## config.mk

```make
export PLATFORM = asap7
export DESIGN_NAME = sw_debounce
export DESIGN_NICKNAME = d
export VERILOG_FILES = /design/src/rtl/sw_debounce.sv
export SDC_FILE = /design/constraint.sdc
export NUM_CORES = 1
export LEC_CHECK = 0
export BUFFER_PORTS_ARGS = -buffer_cell BUFx2_ASAP7_75t_R
export CAP_MARGIN = 40
export CORE_ASPECT_RATIO = 2
export CORE_MARGIN = 1
export CORE_UTILIZATION = 45
export CORNER = WC
export CTS_BUF_LIST = BUFx8_ASAP7_75t_R
export DETAILED_ROUTE_END_ITERATION = 16
export PLACE_DENSITY = 0.68
export SKIP_LAST_GASP = 1
export SYNTH_ARGS = -nofsm -noshare
export SYNTH_HDL_FRONTEND = slang
export SYNTH_SLANG_ARGS = --single-unit
```

## constraint.sdc

```tcl
# times in ps, capacitances in fF
create_clock -name clk -period 528 [get_ports clk]
set_input_delay 105.6 -clock clk [delete_from_list [all_inputs] [get_ports clk]]
set_output_delay 105.6 -clock clk [all_outputs]
set_load 3 [all_outputs]
```

## src/rtl/sw_debounce.sv

```systemverilog
// Two-channel switch debouncer: 2-flop synchronizer plus a four-state acceptance FSM per
// channel, registered level/edge outputs and a press counter on channel 0.
module sw_debounce #(
  parameter int DEBOUNCE_CYCLES = 16
) (
  input  logic       clk,
  input  logic       rst,
  input  logic       sw_0,
  input  logic       sw_1,
  output logic       sw_0_db,
  output logic       sw_1_db,
  output logic       sw_0_rise,
  output logic       sw_0_fall,
  output logic       sw_1_rise,
  output logic       sw_1_fall,
  output logic [3:0] press_count_0,
  output logic [1:0] state_0,
  output logic [1:0] state_1
);

  localparam int CW = $clog2(DEBOUNCE_CYCLES);
  localparam logic [CW-1:0] LAST = CW'(DEBOUNCE_CYCLES - 1);
  localparam logic [CW-1:0] ONE  = CW'(1);

  typedef enum logic [1:0] {
    STABLE_LO = 2'd0,
    WAIT_HI   = 2'd1,
    STABLE_HI = 2'd2,
    WAIT_LO   = 2'd3
  } state_t;

  logic [1:0] raw;
  logic [1:0] db;
  logic [1:0] rise;
  logic [1:0] fall;
  logic [1:0] st [2];
  logic       accept_rise_0;

  assign raw = {sw_1, sw_0};

  for (genvar g = 0; g < 2; g++) begin : g_chan
    logic [1:0]    sync;
    logic          s;
    logic [CW-1:0] cnt;
    state_t        fsm;
    logic          db_r;
    logic          rise_r;
    logic          fall_r;

    assign s = sync[1];

    // The counter starts at 1 because the edge leaving STABLE already saw one sample of
    // the new level; acceptance happens on the DEBOUNCE_CYCLES-th consecutive sample.
    always_ff @(posedge clk or posedge rst) begin
      if (rst) begin
        sync   <= 2'b00;
        cnt    <= '0;
        fsm    <= STABLE_LO;
        db_r   <= 1'b0;
        rise_r <= 1'b0;
        fall_r <= 1'b0;
      end else begin
        sync   <= {sync[0], raw[g]};
        rise_r <= 1'b0;
        fall_r <= 1'b0;
        case (fsm)
          STABLE_LO: begin
            if (s) begin
              fsm <= WAIT_HI;
              cnt <= ONE;
            end
          end
          WAIT_HI: begin
            if (!s) begin
              fsm <= STABLE_LO;
              cnt <= '0;
            end else if (cnt == LAST) begin
              fsm    <= STABLE_HI;
              cnt    <= '0;
              db_r   <= 1'b1;
              rise_r <= 1'b1;
            end else begin
              cnt <= cnt + ONE;
            end
          end
          STABLE_HI: begin
            if (!s) begin
              fsm <= WAIT_LO;
              cnt <= ONE;
            end
          end
          WAIT_LO: begin
            if (s) begin
              fsm <= STABLE_HI;
              cnt <= '0;
            end else if (cnt == LAST) begin
              fsm    <= STABLE_LO;
              cnt    <= '0;
              db_r   <= 1'b0;
              fall_r <= 1'b1;
            end else begin
              cnt <= cnt + ONE;
            end
          end
          default: begin
            fsm <= STABLE_LO;
            cnt <= '0;
          end
        endcase
      end
    end

    assign db[g]   = db_r;
    assign rise[g] = rise_r;
    assign fall[g] = fall_r;
    assign st[g]   = fsm;
  end

  // Same condition that sets sw_0_rise, so the count updates on the edge the pulse rises.
  assign accept_rise_0 = (g_chan[0].fsm == WAIT_HI) && g_chan[0].s && (g_chan[0].cnt == LAST);

  always_ff @(posedge clk or posedge rst) begin
    if (rst) begin
      press_count_0 <= 4'd0;
    end else if (accept_rise_0) begin
      press_count_0 <= press_count_0 + 4'd1;
    end
  end

  assign sw_0_db   = db[0];
  assign sw_1_db   = db[1];
  assign sw_0_rise = rise[0];
  assign sw_0_fall = fall[0];
  assign sw_1_rise = rise[1];
  assign sw_1_fall = fall[1];
  assign state_0   = st[0];
  assign state_1   = st[1];

endmodule

```

Word-level counts from Yosys, hierarchy flattened

Index checks and enable logic that the tools add are counted.
W data, S select, Z words.

Bits in read-only memories: 0
Bits in registers: 26
RAM bits: 0
Output and inout bits: 14
Word-level logic and storage cells: 98
Bits of input ports: 4
Memories: 0
Bits in latches: 0

Add/subtract/negate cells: 3
Multiply operators: 0
Muxes and demuxes: 46
Reductions and logical operators: 12
Bitwise gates (word level): 0
Shifts and indexed selects: 0
Div/mod/pow operators: 0
Eq/ne operators: 24
$lt $le $gt $ge: 0

Operators with widths:

| cell                  | number |
|---|---|
| $mux W4               | 10 |
| $pmux W4 S4           | 2 |
| $mux W2               | 12 |
| $ne A2 B2 Y1 const B  | 12 |
| $mux W1               | 18 |
| $pmux W2 S4           | 2 |
| $add A4 B1 Y4 const B | 3 |
| $ne A3 B3 Y1 const B  | 4 |
| $reduce_and A5 Y1     | 2 |
| $eq A2 B2 Y1 const B  | 4 |
| $eq A4 B4 Y1 const B  | 2 |
| $reduce_and A4 Y1     | 2 |
| $eq A2 B1 Y1 const B  | 2 |
| $logic_not A2 Y1      | 2 |
| $pmux W1 S2           | 2 |
| $reduce_and A2 Y1     | 2 |
| $reduce_bool A2 Y1    | 2 |
| $logic_and A1 B1 Y1   | 2 |

Logic depth before layout (Yosys ltp)

Gate-level depths: netlist of the first run.

Depth in word-level cells: 4
Gate-level depth with buffers: 5
Mapped depth without buffers: 4

Least setup slack after synthesis of the first run

No wires, ideal clock.

Kind: reg2reg
Start: register g_chan[0].fsm[0] (netlist: state_0[0])
End: register press_count_0[3]
Arrival time: 360.9 ps
Cell stages (with the launch flop): 5
Library setup time: 38.6 ps
Path slack: 128.5 ps
Period minus slack after synthesis: 399.5 ps
Buffers on the path: 0
Data required time: 489.4 ps
Cells stage by stage: DFFASRHQNx1 -> OR5x2 -> OR4x2 -> OR3x1 -> XNOR2x1

Longest elaborated chain between the ends: 3

Ends and longest elaborated chain:

| item                              | RTL line | source |
|---|---|---|
| start, declared                   | 45       | `state_t fsm;` |
| start signal, assigned            | 58       | `fsm <= STABLE_LO;` |
| start signal, assigned            | 69       | `fsm <= WAIT_HI;` |
| start signal, assigned            | 75       | `fsm <= STABLE_LO;` |
| $eq A2 B1 Y1                      | 120      | `assign accept_rise_0 = (g_chan[0].fsm == WAIT_HI) && g_chan[0].s && (g_chan[0].cnt == LAST);` |
| $logic_and A1 B1 Y1 (2 in series) | 120      |  |
| end signal, assigned              | 126      | `press_count_0 <= press_count_0 + 4'd1;` |
| end, declared                     | 16       | `output logic [3:0] press_count_0,` |

No other way between the ends.
A chain may end at the register's enable or synchronous reset.

Worst setup path in the final report of the first run

Ends and elaborated chain as after synthesis.

==> results.yml, run 1 <==
outcome:
  outcome: "finished, final reports clean"
die:
  rows: 31
  io-pin-count: 18
  die_w_um: 6.36
  initial_core_util: 0.472
  fp.dieH_um: 10.7
  core-area_um2: 36.2
  die-area_um2: 68.1
power_and_ir_drop:
  power_frac_seq: 0.446
  sw_frac_of_total: 0.267
  power_switching_w: 0.0000199
  irDropWorstVdd_v: 0.00137
  p_per_area_nw_per_um2: 3430
  p_int_w: 0.0000546
  power.total_w: 0.0000748
  p_leak_nw: 208
  clockPowerShare: 0.443
  p_comb_frac: 0.111
placement:
  post-place-ws_ps: 115
  gp_congestion: 0.507
  dp_cells: 213
  place_hpwl_um: 202
  io_buffers: 17
logic_synthesis:
  ys_seq_area_frac: 0.577
  yosysWarnings: 1
  synth.avg_cell_area_um2: 0.154
  synth_area_um2: 17.1
  syn_inst: 111
  ys_seq_elements: 26
  synth.distinct_cells: 22
worst_setup_path:
  cp-start-kind: "flip-flop"
  crit_type: "flip-flop to flip-flop"
  critPathCaptureType: "flip-flop"
  cp.arrival_ps: 449
  critPathMaxFanout: 6
  reg2reg_slack_ps: 117
  r2r_start: "state_0[0]"
  worst_r2r_endpoint: "press_count_0[3]"
  required_ps: 566
  reg2reg_depth: 4
sta:
  worst_slew_pin_slew_ps: 129
  min_period_ps: 411
  fin_setup_tns_ps: 0
  rsz0062_at_grt: "false"
  finClkSkew_ps: 3.71
  setup_viol: 0
  final-hold-violation-count: 0
  drv_slew: 0
  fin_crit_sh: 0.779
  layout_setup_ws_ps: 117
  max_freq_mhz: 2430
  relSlewSlack: 0.596
hold_path:
  hold_depth: 1
  worstHoldEndpoint: "g_chan[0].sync[0]"
  hp-class: "input port to flip-flop"
  hp-start: "sw_0"
layout:
  fin_cells: 217
  ff_latch_area_um2: 9.86
  antenna-diode-count: 0
  multiInputGateArea_um2: 5.85
  drive_gt1_frac: 0.271
  final_cell_mix: "DFFASRHQNx1 (26), TIEHIx1 (26), INVx1 (24)"
  final_nets: 160
  area_growth_pct: 27.5
  fillers: 196
route:
  drc: 0
  drt-pass1-iter-count: 2
  routed_wl_um: 246
  top_layer: "M5"
  m3_length_um: 136
  wl_m2_um: 80
  drt-initial-drc-count: 6
  wl_per_cell_um: 1.13
  wl_m4_um: 12
  viasPerCell: 4.71
  vias: 1022
  drtAntennaViolNets: 0
global_routing:
  groute.usage.overall: 0.0479
  grt_overflow: 0
  grt_max_degree: 21
  grt_pass1_wl_um: 418
  first_global_vias: 1030
flow_run:
  drv_cap: 0
cts:
  clk_latency_ps: 66
  cts_inserted_buffers: 3
  cts-root-buf: "BUFx8"
  cts_setup_buffers: 0
  clockBufferDepth: 2
  path_clk_slew_ps: 26
  cts_hold_buf: 0
  cts_tree: "built"
  cts_resized: 0
  cts_sinks: 26
  htreeDepth: 1
==> kinds of logic (layout without fill, tap and decap cells) <==
kind of cell / count (synthesis) / count (layout) / share of synthesized area
compound gates: 18 / 18 / 0.110
buf+inv: 28 / 47 / 0.0777
xor+xnor: 7 / 7 / 0.0666
flops: 26 / 26 / 0.577
simple gates: 31 / 31 / 0.166
other cells: 1 / 26 / 0.00256
==> routing by layer <==
metal  global-route usage  vias up
M7                      0        -
M3                  0.105       39
M5                 0.0306        0
M1                      -      407
M2                 0.0868      559
M6                      0        0
M4                0.00974       17
==> power by group through the flow <==
| stage | sequential (W) | combinational, W | clock [W] |
|---|---|---|---|
| after global routing | 0.0000335 | 0.00000880 | 0.0000347 |
| after CTS | 0.0000334 | 0.00000828 | 0.0000337 |
| after detailed placement | 0.0000341 | 0.00000823 | 0 |
| final | 0.0000334 | 0.00000829 | 0.0000331 |
| after global placement | 0.0000340 | 0.00000813 | 0 |
| after floorplan | 0.0000338 | 0.00000721 | 0 |
==> stage by stage <==
step / hold slack (ps) / instance area [um^2] / utilization
finish: 38.4 / 21.8 / 0.602
floorplan: 67.2 / 18.2 / -
CTS: 39.4 / 21.8 / 0.602
detailed placement: 68.7 / 21.1 / 0.583
global route: 36.8 / 21.8 / 0.602
global placement: 68.6 / 21.1 / 0.583
==> Yosys cell counts, drive strengths merged <==
library cell | count | area, um^2
AND2 | 4 | 0.350
NAND2 | 2 | 0.175
OR5 | 1 | 0.131
OA21 | 5 | 0.510
OR2 | 2 | 0.204
XNOR2 | 7 | 1.14
OR4 | 2 | 0.219
AO21 | 7 | 0.612
BUF | 3 | 0.219
DFFASRHQN | 26 | 9.86
TIEHI | 1 | 0.0437
INV | 25 | 1.11
AOI211 | 1 | 0.175
AO32 | 3 | 0.350
OAI21 | 2 | 0.233
NOR2 | 9 | 0.787
AND3 | 7 | 0.612
OR3 | 4 | 0.350
==> sequential cells by signal, indices dropped and copies added, names as in the netlist <==
name           count
g_chan.sync        4
state_0            2
sw_1_fall          1
press_count_0      4
g_chan.cnt         8
sw_1_db            1
state_1            2
sw_0_fall          1
sw_0_rise          1
sw_0_db            1
sw_1_rise          1
==> how the worst max path moves through the flow <==
| stage | startpoint | endpoint | slack (ps) | depth (start not counted) |
|---|---|---|---|---|
| floorplan | state_0[0] | press_count_0[3] | 129 | 4 |
| global placement | state_0[0] | press_count_0[3] | 123 | 4 |
| detailed placement | state_0[0] | press_count_0[3] | 115 | 4 |
| CTS | state_0[0] | press_count_0[3] | 117 | 4 |
| global route | state_0[0] | press_count_0[3] | 108 | 4 |
| finish | state_0[0] | press_count_0[3] | 117 | 4 |
==> worst max-delay path, stage by stage (launching register included) <==
cell and delay, ps:
DFFASRHQNx1 120, OR5x2 103, OR4x2 82, OR3x1 58, XNOR2x1 21
==> area by class of cell <==
type | instances | area share
Tap cell | 62 | 0.0831
Clock buffer | 4 | 0.0322
Multi-Input combinational cell | 56 | 0.269
Inverter | 25 | 0.0509
Tie cell | 26 | 0.0522
Timing Repair Buffer | 18 | 0.0603
Sequential cell | 26 | 0.453
No activity file was read; power rests on OpenSTA's default activity.
==> run 2, diff against run 1 <==
==> constraint.sdc (replaced) <==
# times in ps, capacitances in fF
create_clock -name clk -period 405 [get_ports clk]
set_input_delay 81 -clock clk [delete_from_list [all_inputs] [get_ports clk]]
set_output_delay 81 -clock clk [all_outputs]
set_load 3 [all_outputs]
==> results.yml, run 2 (synthesis gave the netlist of run 1 again) <==
sta:
  final-hold-violation-count: 0
  finClkSkew_ps: 3.48
  min_period_ps: 382
  relSlewSlack: 0.528
  setup_viol: 0
  worst_slew_pin_slew_ps: 151
  drv_slew: 0
  rsz0062_at_grt: "false"
  layout_setup_ws_ps: 23.1
  max_freq_mhz: 2620
  fin_setup_tns_ps: 0
  fin_crit_sh: 0.943
worst_setup_path:
  path_depth: 4
  worst_r2r_endpoint: "press_count_0[3]"
  cp_top_family: "simple AND/OR/NAND/NOR gates"
  required_ps: 442
  path_buf_inv: 0
  critPathCaptureType: "flip-flop"
  cp-start-kind: "flip-flop"
  r2r_start: "g_chan[0].cnt[0]"
  reg2reg_slack_ps: 23
  reg2reg_depth: 4
  endpoint: "press_count_0[3]"
  cpPeakStageDelay_ps: 98
  crit_chain: "OR5x2 -> OR4x2 -> OR3x1 -> XNOR2x1"
  slowest_stage: "OR5x2"
  crit_type: "flip-flop to flip-flop"
  cp.arrival_ps: 419
  worstSetupStartpoint: "g_chan[0].cnt[0]"
  critPathMaxFanout: 4
route:
  wl_per_cell_um: 1.15
  routed_wl_um: 255
  drt-pass1-iter-count: 2
  viasPerCell: 4.67
  drc: 0
  drt-initial-drc-count: 19
  vias: 1037
  drtAntennaViolNets: 0
cts:
  cts_tree: "built"
  cts_setup_buffers: 0
  cts_inserted_buffers: 3
  clockBufferDepth: 2
  path_clk_slew_ps: 26
  cts_resized: 0
  clk_latency_ps: 65
  cts-root-buf: "BUFx8"
  cts_hold_buf: 0
  htreeDepth: 1
  cts_sinks: 26
die:
  die_w_um: 6.36
  die-area_um2: 68.1
  initial_core_util: 0.472
  io-pin-count: 18
  rows: 31
  core-area_um2: 36.2
  fp.dieH_um: 10.7
global_routing:
  first_global_vias: 1057
  grt_max_degree: 16
  grt_pass1_wl_um: 440
  groute.usage.overall: 0.0497
  grt_overflow: 0
layout:
  largest_register: "g_chan.cnt"
  fillers: 201
  final_cell_mix: "DFFASRHQNx1 (26), TIEHIx1 (26), INVx1 (24)"
  largest_reg_flops: 8
  area_growth_pct: 29.1
  drive_gt1_frac: 0.294
  final_nets: 165
  top_regs: "g_chan.cnt x8, g_chan.sync x4, press_count_0 x4"
  antenna-diode-count: 0
placement:
  gp_congestion: 0.533
  place_hpwl_um: 212
  post-place-ws_ps: 21.5
  io_buffers: 17
power_and_ir_drop:
  p_per_area_nw_per_um2: 4240
  irDropWorstVdd_v: 0.00222
  p_leak_nw: 211
outcome:
  outcome: "finished, final reports clean"
hold_path:
  hp-class: "input port to flip-flop"
flow_run:
  drv_cap: 0
==> run 2: cell types whose count changed in the layout (fill, tap and decap cells not counted) <==
cell / delta
BUFx2: +4
INVx3: +1
BUFx3: +1
BUFx8: -1
==> run 2: where the power goes <==
part / switching, W / leakage (nW) / internal, W
Clock: 0.0000171 / 11.0 / 0.0000206
Combinational: 0.00000773 / 148 / 0.00000549
Sequential: 0.00000186 / 52.8 / 0.0000404
Total: 0.0000267 / 211 / 0.0000665
==> run 2: cell type report <==
type / count / area [um^2] / area share
Tie cell: 26 / 1.14 / 0.0516
Multi-Input combinational cell: 56 / 5.85 / 0.265
Timing Repair Buffer: 23 / 1.69 / 0.0767
Inverter: 25 / 1.11 / 0.0503
Tap cell: 62 / 1.81 / 0.0820
Clock inverter: 1 / 0.0729 / 0.00331
Clock buffer: 3 / 0.525 / 0.0238
Sequential cell: 26 / 9.86 / 0.447
==> run 2: routing by layer <==
layer / wire length, um / GRT usage / share of wire
M7: 0 / 0 / 0
M6: 0 / 0 / 0
M5: 13 / 0.0256 / 0.051
M4: 8 / 0.0116 / 0.031
M3: 153 / 0.118 / 0.60
M2: 79 / 0.0831 / 0.31
==> run 2: worst reg2reg max path: cells and delay by family, from the launching register on <==
kind / cells / stage delay (ps)
xor gates and xnor gates: 1 / 21
DFF: 1 / 95
and+or+nand+nor: 3 / 237
==> run 2: metrics by stage <==
stage | power, W | instances | instance area [um^2] | hold WS [ps] | utilization
finish | 0.0000934 | 222 | 22.0 | 14.5 | 0.610
CTS | 0.0000943 | 222 | 22.0 | 14.5 | 0.610
global route | 0.0000968 | 222 | 22.0 | 12.0 | 0.610
global placement | 0.0000563 | 218 | 21.4 | 68.9 | 0.593
floorplan | 0.0000534 | 136 | 18.2 | 62.1 | -
detailed placement | 0.0000566 | 218 | 21.4 | 69.3 | 0.593
==> run 2: how the worst min path moves through the flow <==
| stage | startpoint | to | slack [ps] | cells past startpoint |
|---|---|---|---|---|
| 2_1_floorplan | sw_0 | g_chan[0].sync[0] | 62 | 0 |
| 3_3_place_gp | g_chan[1].sync[0] | g_chan[1].sync[1] | 69 | 1 |
| 3_5_place_dp | g_chan[1].sync[0] | g_chan[1].sync[1] | 69 | 1 |
| 4_1_cts | sw_0 | g_chan[0].sync[0] | 15 | 1 |
| 5_1_grt | sw_0 | g_chan[0].sync[0] | 12 | 1 |
| 6_report | sw_0 | g_chan[0].sync[0] | 14 | 1 |
